--- src/rtl/sat_counter.sv ---
// Saturating up-counter: counts inc pulses and sticks at its maximum value.
module sat_counter #(
    parameter int W = 8
) (
    input  logic         clk,
    input  logic         reset,
    input  logic         inc,
    output logic [W-1:0] out
);

    localparam logic [W-1:0] MAX_VAL = '1;

    logic [W-1:0] count_reg;

    // Increment on inc unless already at the maximum.
    always_ff @(posedge clk) begin
        if (reset)
            count_reg <= '0;
        else if (inc && (count_reg != MAX_VAL))
            count_reg <= count_reg + W'(1);
    end

    assign out = count_reg;

endmodule

--- config.mk ---
export PLATFORM = ihp-sg13g2
export DESIGN_NAME = sat_counter
export DESIGN_NICKNAME = d
export VERILOG_FILES = /design/src/rtl/sat_counter.sv
export SDC_FILE = /design/constraint.sdc
export NUM_CORES = 1
export LEC_CHECK = 0
export BUFFER_PORTS_ARGS = -buffer_cell sg13g2_buf_4
export CAP_MARGIN = 10
export CORE_AREA = 17 17 80 83
export DETAILED_ROUTE_END_ITERATION = 10
export DIE_AREA = 0 0 97 100
export GPL_TIMING_DRIVEN = 0
export SLEW_MARGIN = 0
export SYNTH_ARGS = -nofsm -noshare
export SYNTH_HDL_FRONTEND = slang
export SYNTH_SLANG_ARGS = --single-unit
--- constraint.sdc ---
create_clock -name clk -period 0.9 [get_ports clk]
set_input_delay 0.18 -clock clk [delete_from_list [all_inputs] [get_ports clk]]
set_output_delay 0.18 -clock clk [all_outputs]
set_load 0.05 [all_outputs]
==> flow_summary_export.csv, run 1 <==
group,metric,value,unit
cells_and_area,utilization,26.7,%
worst_hold_path,min_from,"reset",
yosys,ys_seq_area_share,50.9,%
power,ir_drop,0.00471,V
routing,ant_nets,0,
cts,clk_transition_reported_paths,0.05,ns
cts,cts_htree_levels,1,
placement,dpl.hpwl,1.11,mm
yosys,synth_cell_types,17,
power,power_density,684,nW/um^2
yosys,synth_comb_area_leader,"simple AND/OR/NAND/NOR gates",
floorplanning,initial_core_util,20.4,%
cells_and_area,final_layout_size_suffix_gt1_share,30.8,%
floorplanning,core-area,3770,um^2
global_route,grt_usage,2.32,%
placement,gp_congestion,0.472,
yosys,avgSynthCellArea,17.5,um^2
cts,postCtsSetupBuffers,0,
cells_and_area,fin_cells,65,
critical_path,required,0.90,ns
placement,port_buffers,10,
floorplanning,die_w,97,um
sta,layout_setup_ws,0.0511,ns
global_route,grt_pass1_vias,368,
yosys,yosys.area_share.simple,25.0,%
yosys,ys_seq_elements,8,
floorplanning,die-area,9700,um^2
critical_path,r2r_slack,0.05,ns
critical_path,r2r_end,"out[4]",
cts,clockBufferDepth,2,
cts,cts_root_buf,"buf_2",
sta,finalMaxSlewViolations,0,
yosys,synth_warnings,1,
yosys,synth_area,769,um^2
worst_hold_path,worstHoldPathType,"in -> reg",
sta,fanout_violations,0,
floorplanning,rows,16,
cts,post_cts_resized,0,
global_route,grt.overflow.total,0,
global_route,grt_pass1_wl,2.29,mm
critical_path,critPathBufInv,1,
critical_path,critPathKind,"reg -> reg",
worst_hold_path,hold_depth,2,
global_route,grt_max_degree,9,
status,status,"finished clean",
sta,hold_viol_final,0,
sta,setup_viol,0,
critical_path,path_cells,"and3_1 > buf_8 > nand3_1 > a221oi_1",
cells_and_area,antenna_cells,0,
cells_and_area,largest_reg_flops,8,
run,max-cap-violations,0,
yosys,synth_compound_area_share,12.5,%
sta,rsz0062_at_grt,"no",
yosys,muxShareOfSynthArea,2.36,%
cts,hold_buffers,0,
critical_path,reg2reg_depth,4,
sta,fin_skew,0.00224,ns
routing,drtIter0Drc,13,
sta,fmax,1180,MHz
cts,cts_tree,"built",
critical_path,cpLargestDelayFamily,"simple AND/OR/NAND/NOR gates",
power,p_total,690,uW
floorplanning,tapCellCount,0,
critical_path,r2r-start,"out[1]",
placement,placedCellCount,61,
sta,worst_slew_pin_slew,0.141,ns
sta,tns,0,ns
sta,relSlewSlack,94.4,%
cells_and_area,design_area,1010,um^2
critical_path,critPathMaxStageDelay,0.21,ns
cts,cts-buffers-inserted,3,
routing,drc,0,
placement,place_ws,0.0156,ns
worst_hold_path,holdPathEnd,"out[7]",
critical_path,worst-path-max-fanout,8,
critical_path,critPathArrivalTime,0.85,ns
sta,fin_crit,0.849,ns
placement,placed_cell_area,974,um^2
cts,clk_latency,0.15,ns
cells_and_area,final_nets,69,
routing,totalWireLength,1.37,mm
routing,dr_total_vias,346,
power,p_leak,176,nW
yosys,syn_inst,44,
routing,routed_via_density,5.32,
cells_and_area,syn_to_final_growth,31.1,%
critical_path,cp_slowest_cell,"dfrbpq_2",
cts,clock_sinks,8,
global_route,grt_antenna_before_repair,0,
cells_and_area,num-fill-cells,272,
sta,period_share,94.3,%
floorplanning,io_pins,11,
routing,detail_route.wl_per_cell,21.1,um
floorplanning,die_h,100,um
critical_path,cp-end-kind,"flop",
sta,hold_ws,0.184,ns
critical_path,startpoint_type,"flop",
routing,drt_pass1_iterations,4,
yosys,yosys.area_share.xor_xnor,0,%
## worst reg2reg max path: cells and delay by family (launching register included)
kind / cells / stage delay [ns]
simple gates: 2 / 0.22
compound gates: 1 / 0.18
buf+inv: 1 / 0.09
flops: 1 / 0.21
## layer usage
metal	track usage (%)	up-vias	wire (um)
Metal1	-	198	-
Metal2	5.70	146	739
Metal4	0	0	2
Metal5	0	-	0
Metal3	3.84	2	630
## worst max-delay path by stage
| stage | start | endpoint | slack (ns) | cells after the start |
|---|---|---|---|---|
| after CTS | out[1] | out[4] | 0.06 | 4 |
| final | out[1] | out[4] | 0.05 | 4 |
| after global placement | inc | out[4] | 0.06 | 5 |
| after global routing | out[1] | out[4] | 0.01 | 4 |
| after detailed placement | inc | out[4] | 0.02 | 5 |
| after floorplan | out[2] | out[6] | 0.04 | 4 |
## cell usage after synthesis, drive strengths merged
cell type | count | area (um^2)
a21oi | 7 | 63.5
a221oi | 1 | 14.5
and2 | 1 | 9.07
and3 | 3 | 38.1
and4 | 2 | 29.0
buf | 2 | 47.2
dfrbpq | 8 | 392
inv | 3 | 16.3
mux2 | 1 | 18.1
nand2 | 1 | 7.26
nand3 | 4 | 36.3
nand4 | 2 | 21.8
nor2 | 2 | 14.5
nor2b | 1 | 9.07
nor3 | 3 | 27.2
o21ai | 2 | 18.1
tiehi | 1 | 7.26
## cell usage in the layout, fill, tap and decap left out, types with 3 or more instances in the layout
master    netlist  layout
buf_4           0      10
inv_1           3       3
dfrbpq_1        8       3
tiehi           1       8
buf_2           0       3
nand3_1         4       4
a21oi_1         7       7
and3_1          3       3
dfrbpq_2        0       5
nor3_1          3       3
## report_power, final
group | switching (mW) | internal (mW)
combinational | 0.0263 | 0.0154
clock | 0.0754 | 0.0783
sequential | 0.00504 | 0.490
## cell families after synthesis
group	Yosys count
AND/OR/NAND/NOR	19
multiplexers	1
AO/OA/AOI/OAI	10
buffers and inverters	5
flip-flops	8
other	1
## final cells by class
class / instances / area [um^2] / share of cell area, %
buffer: 2 / 47.2 / 4.68
multi-input combinational: 30 / 307 / 30.4
tie: 8 / 58.1 / 5.76
inverter: 3 / 16.3 / 1.62
sequential: 8 / 401 / 39.7
timing repair buffer: 10 / 145 / 14.4
clock buffer: 4 / 34.5 / 3.42
(Power assumes the default switching activity.)
==> run 2: changes to the inputs <==
--- a/config.mk
+++ b/config.mk
@@ -5,12 +5,14 @@
 export SDC_FILE = /design/constraint.sdc
 export NUM_CORES = 1
 export LEC_CHECK = 0
+export ABC_AREA = 1
 export BUFFER_PORTS_ARGS = -buffer_cell sg13g2_buf_4
 export CAP_MARGIN = 10
 export CORE_AREA = 17 17 80 83
 export DETAILED_ROUTE_END_ITERATION = 10
 export DIE_AREA = 0 0 97 100
 export GPL_TIMING_DRIVEN = 0
+export RECOVER_POWER = 50
 export SLEW_MARGIN = 0
 export SYNTH_ARGS = -nofsm -noshare
 export SYNTH_HDL_FRONTEND = slang
==> run 2 against run 1 <==
The run now ends with setup timing unresolved. First-iteration DRC count grew to 4.6 times the previous value. Clock power grew 5%. Largest power group unchanged. Clock skew grew 0.0010 ns. Critical path type unchanged.
==> flow_summary_export.csv, run 2 <==
group,metric,value,unit
sta,hold_viol_final,0,
cells_and_area,num-fill-cells,259,
floorplanning,tapCellCount,0,
sta,period_share,106,%
floorplanning,rows,16,
critical_path,cp_slowest_cell,"dfrbpq_2",
routing,wirelength_metal2,963,um
run,max-cap-violations,0,
critical_path,crit_cells,7,
cts,clockBufferDepth,2,
global_route,grt.overflow.total,0,
critical_path,critPathBufInv,3,
sta,setup_viol,8,
floorplanning,initial_core_util,20.9,%
cells_and_area,final_common_cell,"buf_1",
cts,clk_latency,0.15,ns
routing,totalWireLength,1.73,mm
yosys,syn_inst,54,
placement,gp_congestion,0.452,
sta,fin_crit,0.954,ns
sta,hold_ws,0.179,ns
yosys,synth_top_area_share,49.7,%
cts,clock_sinks,8,
routing,drc,0,
critical_path,crit_top_cell,"buf_1",
power,p_leak,169,nW
critical_path,required,0.93,ns
global_route,grt_pass1_vias,442,
critical_path,startpoint_type,"flop",
critical_path,critPathMaxStageDelay,0.21,ns
power,power_density,630,nW/um^2
sta,relSlewSlack,91.2,%
floorplanning,die_h,100,um
critical_path,r2r_end,"out[5]",
yosys,ys_top_cells_by_count,"10 x nand2_1, 8 x dfrbpq_1, 8 x inv_1",
sta,finalMaxSlewViolations,0,
cells_and_area,fin_cells,91,
yosys,ys.flop_type,"dfrbpq_1",
floorplanning,die_w,97,um
yosys,yosys.area.top_type,"dfrbpq_1",
critical_path,cp-end-kind,"flop",
critical_path,reg2reg_depth,7,
yosys,ys_seq_area_share,49.7,%
routing,dr_total_vias,456,
global_route,grt_max_degree,8,
global_route,grt_pass1_wl,2.69,mm
cells_and_area,utilization,30.2,%
cts,hold_buffers,0,
cells_and_area,design_area,1140,um^2
placement,placedCellCount,71,
placement,placed_cell_area,996,um^2
critical_path,worstSetupEndpoint,"out[5]",
routing,detail_route.wl_per_cell,19.0,um
sta,worst_slew_pin_slew,0.221,ns
sta,rsz0062_at_grt,"yes",
yosys,synthTopCellsByArea,"dfrbpq_1 50%, nand2_1 9.2%, a21oi_1 8.0%",
cts,cts_tree,"built",
critical_path,worst-path-max-fanout,3,
placement,port_buffers,10,
floorplanning,die-area,9700,um^2
routing,drtIter0Drc,60,
floorplanning,io_pins,11,
yosys,synth_cell_types,14,
worst_hold_path,worstHoldPathType,"in -> reg",
routing,drt_pass1_iterations,4,
status,status,"finished, violations left",
placement,place_ws,-0.159,ns
cts,cts-buffers-inserted,3,
routing,ant_nets,0,
critical_path,crit_start,"out[1]",
global_route,grt_antenna_before_repair,0,
critical_path,r2r-start,"out[1]",
critical_path,path_cells,"nand3_1 > nor3_2 > buf_1 > buf_1 > buf_1 > a21oi_1 > nor3_2",
critical_path,r2r_slack,-0.05,ns
sta,layout_setup_ws,-0.0536,ns
power,ir_drop,0.00164,V
critical_path,cpLargestDelayFamily,"simple AND/OR/NAND/NOR gates",
placement,dpl.hpwl,1.07,mm
yosys,synth_area,789,um^2
cells_and_area,syn_to_final_growth,44.4,%
floorplanning,core-area,3770,um^2
cts,cts_root_buf,"buf_2",
yosys,yosys.cell_count.top_type,"nand2_1",
cells_and_area,final_nets,95,
routing,metal4WireLength,37,um
yosys,ys_seq_elements,8,
sta,fanout_violations,0,
sta,fin_skew,0.00324,ns
power,p_total,718,uW
global_route,grt_usage,2.62,%
cells_and_area,antenna_cells,0,
sta,tns,-0.156,ns
cells_and_area,largest_reg_flops,8,
critical_path,critPathArrivalTime,0.98,ns
routing,wl_metal3,723,um
cells_and_area,final_layout_size_suffix_gt1_share,26.4,%
sta,fmax,1050,MHz
cts,cts_htree_levels,1,
routing,routed_via_density,5.01,
status,failed_checks,"setup timing",
cts,clk_transition_reported_paths,0.06,ns
critical_path,critPathKind,"reg -> reg",
yosys,avgSynthCellArea,14.6,um^2
cells_and_area,final_cell_mix,"21 x buf_1, 8 x inv_1, 8 x nand2_1, 8 x tiehi, 7 x a21oi_1",
yosys,synth_warnings,1,
-- run 2: changes by cell type after synthesis, moves of 2 or more --
cell | previous run | this run
and3_1 | 3 | 0
and4_1 | 2 | 0
buf_8 | 2 | 0
inv_1 | 3 | 8
nand2_1 | 1 | 10
nand2_2 | 0 | 2
nor2_1 | 2 | 4
nor3_1 | 3 | 1
nor3_2 | 0 | 2
xnor2_1 | 0 | 3
-- run 2: cell families (layout without fill, tap and decap cells) --
family	count (synthesis)	in the layout	synth area share, %
flip-flops	8	8	49.7
XOR/XNOR	3	3	5.52
buffers and inverters	8	38	5.52
AO/OA/AOI/OAI	8	8	9.20
AND/OR/NAND/NOR	26	26	29.2
other	1	8	0.920
-- run 2: layer usage --
| layer | vias to the layer above | share of wire, % | GRT usage (%) |
|---|---|---|---|
| Metal2 | 197 | 56 | 6.77 |
| Metal1 | 249 | - | - |
| Metal5 | - | 0 | 0 |
| Metal4 | 0 | 2.1 | 0 |
| Metal3 | 10 | 42 | 4.10 |
-- run 2: layout make-up --
cell class | count | area [um^2] | area share, %
timing repair buffer | 26 | 232 | 20.4
sequential | 8 | 403 | 35.4
tie | 8 | 58.1 | 5.10
inverter | 8 | 43.5 | 3.82
clock buffer | 4 | 34.5 | 3.03
multi-input combinational | 37 | 368 | 32.3
-- run 2: worst min path at each step --
stage	endpoint	slack, ns	start	depth (start not counted)
after detailed placement	out[3]	0.31	out[3]	2
after global placement	out[4]	0.30	out[4]	2
final	out[7]	0.18	reset	2
after CTS	out[7]	0.18	reset	2
after global routing	out[4]	0.18	reset	2
after floorplan	out[0]	0.23	reset	1
-- run 2: power by group --
| group | switching (mW) | internal [mW] | total [mW] |
|---|---|---|---|
| clock network | 0.0830 | 0.0785 | 0.162 |
| registers | 0.00380 | 0.490 | 0.494 |
| logic | 0.0389 | 0.0240 | 0.0629 |
| total | 0.126 | 0.592 | 0.718 |
-- run 2: timing repair --
action	4_1_cts	5_1_grt
resized for setup	1	4
endpoints found under the hold margin	0	0
setup buffers	10	6
pin swaps	6	5
setup endpoints to repair	8	8
-- run 2: worst reg2reg max path: cells and delay by family (launching register included) --
family / cells / stage delay [ns]
flops: 1 / 0.21
buf+inv: 3 / 0.21
compound gates: 1 / 0.08
simple gates: 3 / 0.33
==> run 3: changes to the inputs <==
--- a/config.mk
+++ b/config.mk
@@ -13,6 +13,7 @@
 export DIE_AREA = 0 0 97 100
 export GPL_TIMING_DRIVEN = 0
 export RECOVER_POWER = 50
+export SETUP_SLACK_MARGIN = 0.4
 export SLEW_MARGIN = 0
 export SYNTH_ARGS = -nofsm -noshare
 export SYNTH_HDL_FRONTEND = slang
==> run 3 against run 2 <==
Critical endpoint is now out[3]. Via count is 8.3% higher. Worst hold slack worse by 0.0039 ns. Sequential power hardly changed. Flip-flop and latch count stayed put. The run still ends with setup timing unresolved. First-iteration DRC count is 6.7% lower. Critical path type unchanged. Power is 2.6% higher. Largest power group unchanged. Cell count is 3.3% higher. Design area is 22% higher. Utilization is 6.5 points higher.
==> flow_summary_export.csv, run 3 (synthesis gave the netlist of run 2 again) <==
group,metric,value,unit
status,status,"finished, violations left",
status,failed_checks,"setup timing",
cts,hold_buffers,0,
floorplanning,rows,16,
floorplanning,initial_core_util,20.9,%
worst_hold_path,hold_depth,2,
routing,wl_metal3,760,um
cts,cts-buffers-inserted,3,
critical_path,crit_start,"out[2]",
cells_and_area,largest_reg_flops,8,
cells_and_area,num-fill-cells,235,
sta,period_share,107,%
sta,fin_skew,0.00102,ns
placement,dpl.hpwl,1.07,mm
sta,fmax,1040,MHz
cts,clock_sinks,8,
power,ir_drop,0.00531,V
sta,hold_viol_final,0,
global_route,grt_antenna_before_repair,0,
routing,drt_pass1_iterations,4,
sta,worst_slew_pin_slew,0.181,ns
global_route,grt.overflow.total,0,
routing,ant_nets,0,
critical_path,worst-path-max-fanout,4,
cells_and_area,final_layout_size_suffix_gt1_share,38.3,%
critical_path,cp-end-kind,"flop",
critical_path,startpoint_type,"flop",
critical_path,critPathKind,"reg -> reg",
sta,relSlewSlack,92.8,%
placement,port_buffers,10,
routing,drc,0,
floorplanning,io_pins,11,
global_route,grt_usage,2.81,%
cells_and_area,final_common_cell,"buf_1",
routing,dr_total_vias,494,
critical_path,r2r_slack,-0.06,ns
power,power_density,531,nW/um^2
global_route,grt_max_degree,8,
floorplanning,tapCellCount,0,
floorplanning,die_w,97,um
sta,rsz0062_at_grt,"yes",
routing,totalWireLength,1.90,mm
routing,wirelength_metal2,1.04,mm
cells_and_area,syn_to_final_growth,75.6,%
global_route,grt_pass1_wl,2.92,mm
floorplanning,die_h,100,um
critical_path,reg2reg_depth,6,
routing,detail_route.wl_per_cell,20.3,um
floorplanning,core-area,3770,um^2
worst_hold_path,worstHoldPathType,"in -> reg",
placement,gp_congestion,0.452,
cells_and_area,final_nets,98,
critical_path,critPathArrivalTime,1.00,ns
cts,cts_root_buf,"buf_2",
cells_and_area,antenna_cells,0,
cts,cts_htree_levels,1,
cts,clockBufferDepth,2,
sta,finalMaxSlewViolations,0,
sta,setup_viol,7,
routing,routed_via_density,5.26,
floorplanning,die-area,9700,um^2
sta,fanout_violations,0,
sta,layout_setup_ws,-0.0598,ns
sta,hold_ws,0.175,ns
worst_hold_path,min_from,"reset",
cts,clk_latency,0.16,ns
power,p_leak,163,nW
critical_path,required,0.94,ns
cts,clk_transition_reported_paths,0.05,ns
routing,metal4WireLength,90,um
sta,fin_crit,0.960,ns
cts,cts_tree,"built",
sta,tns,-0.252,ns
routing,drtIter0Drc,56,
run,max-cap-violations,0,
critical_path,r2r-start,"out[2]",
global_route,grt_pass1_vias,485,
==> run 3: cell count changes in the layout (fill, tap and decap cells not counted), sizes merged <==
cell,before,now
buf,30,33
==> run 3: metrics by stage <==
step | setup WS, ns | cells | util (%) | cell area (um^2) | power, mW
after global routing | -0.125 | 94 | 36.7 | 1390 | 0.759
final | -0.0598 | 94 | 36.7 | 1390 | 0.737
after detailed placement | -0.159 | 71 | 26.4 | 996 | 0.556
after floorplan | -0.107 | 61 | - | 851 | 0.534
after global placement | -0.159 | 71 | 26.4 | 996 | 0.556
after CTS | -0.0483 | 90 | 34.5 | 1300 | 0.732
==> run 3: power breakdown <==
part           switching (mW)  internal [mW]  total [mW]
registers             0.00452          0.490       0.495
clock network          0.0847         0.0785       0.163
logic                  0.0417         0.0367      0.0784
total                   0.131          0.605       0.737
==> run 3: worst paths after layout <==
path              endpoint
setup reg to reg    out[3]
hold reg to reg     out[7]
setup / recovery    out[3]
hold / removal      out[7]
==> run 3: what timing repair did <==
action,CTS,global route
endpoints found under the hold margin,0,0
setup buffers,15,4
resized for setup,17,9
setup endpoints to repair,16,16
pin swaps,6,6
cloned,0,0
==> run 3: layout make-up <==
cell class | count | area (um^2) | share of cell area [%]
Inverter | 8 | 43.5 | 3.14
Timing Repair Buffer | 29 | 475 | 34.3
Sequential cell | 8 | 406 | 29.3
Clock buffer | 4 | 34.5 | 2.49
Tie cell | 8 | 58.1 | 4.19
Multi-Input combinational cell | 37 | 368 | 26.6
==> run 3: per-layer routing <==
layer   global-route usage, %  share of wire, %  up-vias
Metal1                      -                 -      254
Metal2                   7.35                55      214
Metal3                   4.33                40       23
Metal4                      0               4.7        3
Metal5                      0              0.42        -
==> run 3: critical path, cell delays in order, from the launching register on <==
cell and delay, ns:
dfrbpq_2 0.21, inv_1 0.04, nor3_2 0.12, nand4_1 0.19, buf_1 0.16, nand3_1 0.06, a21oi_1 0.07
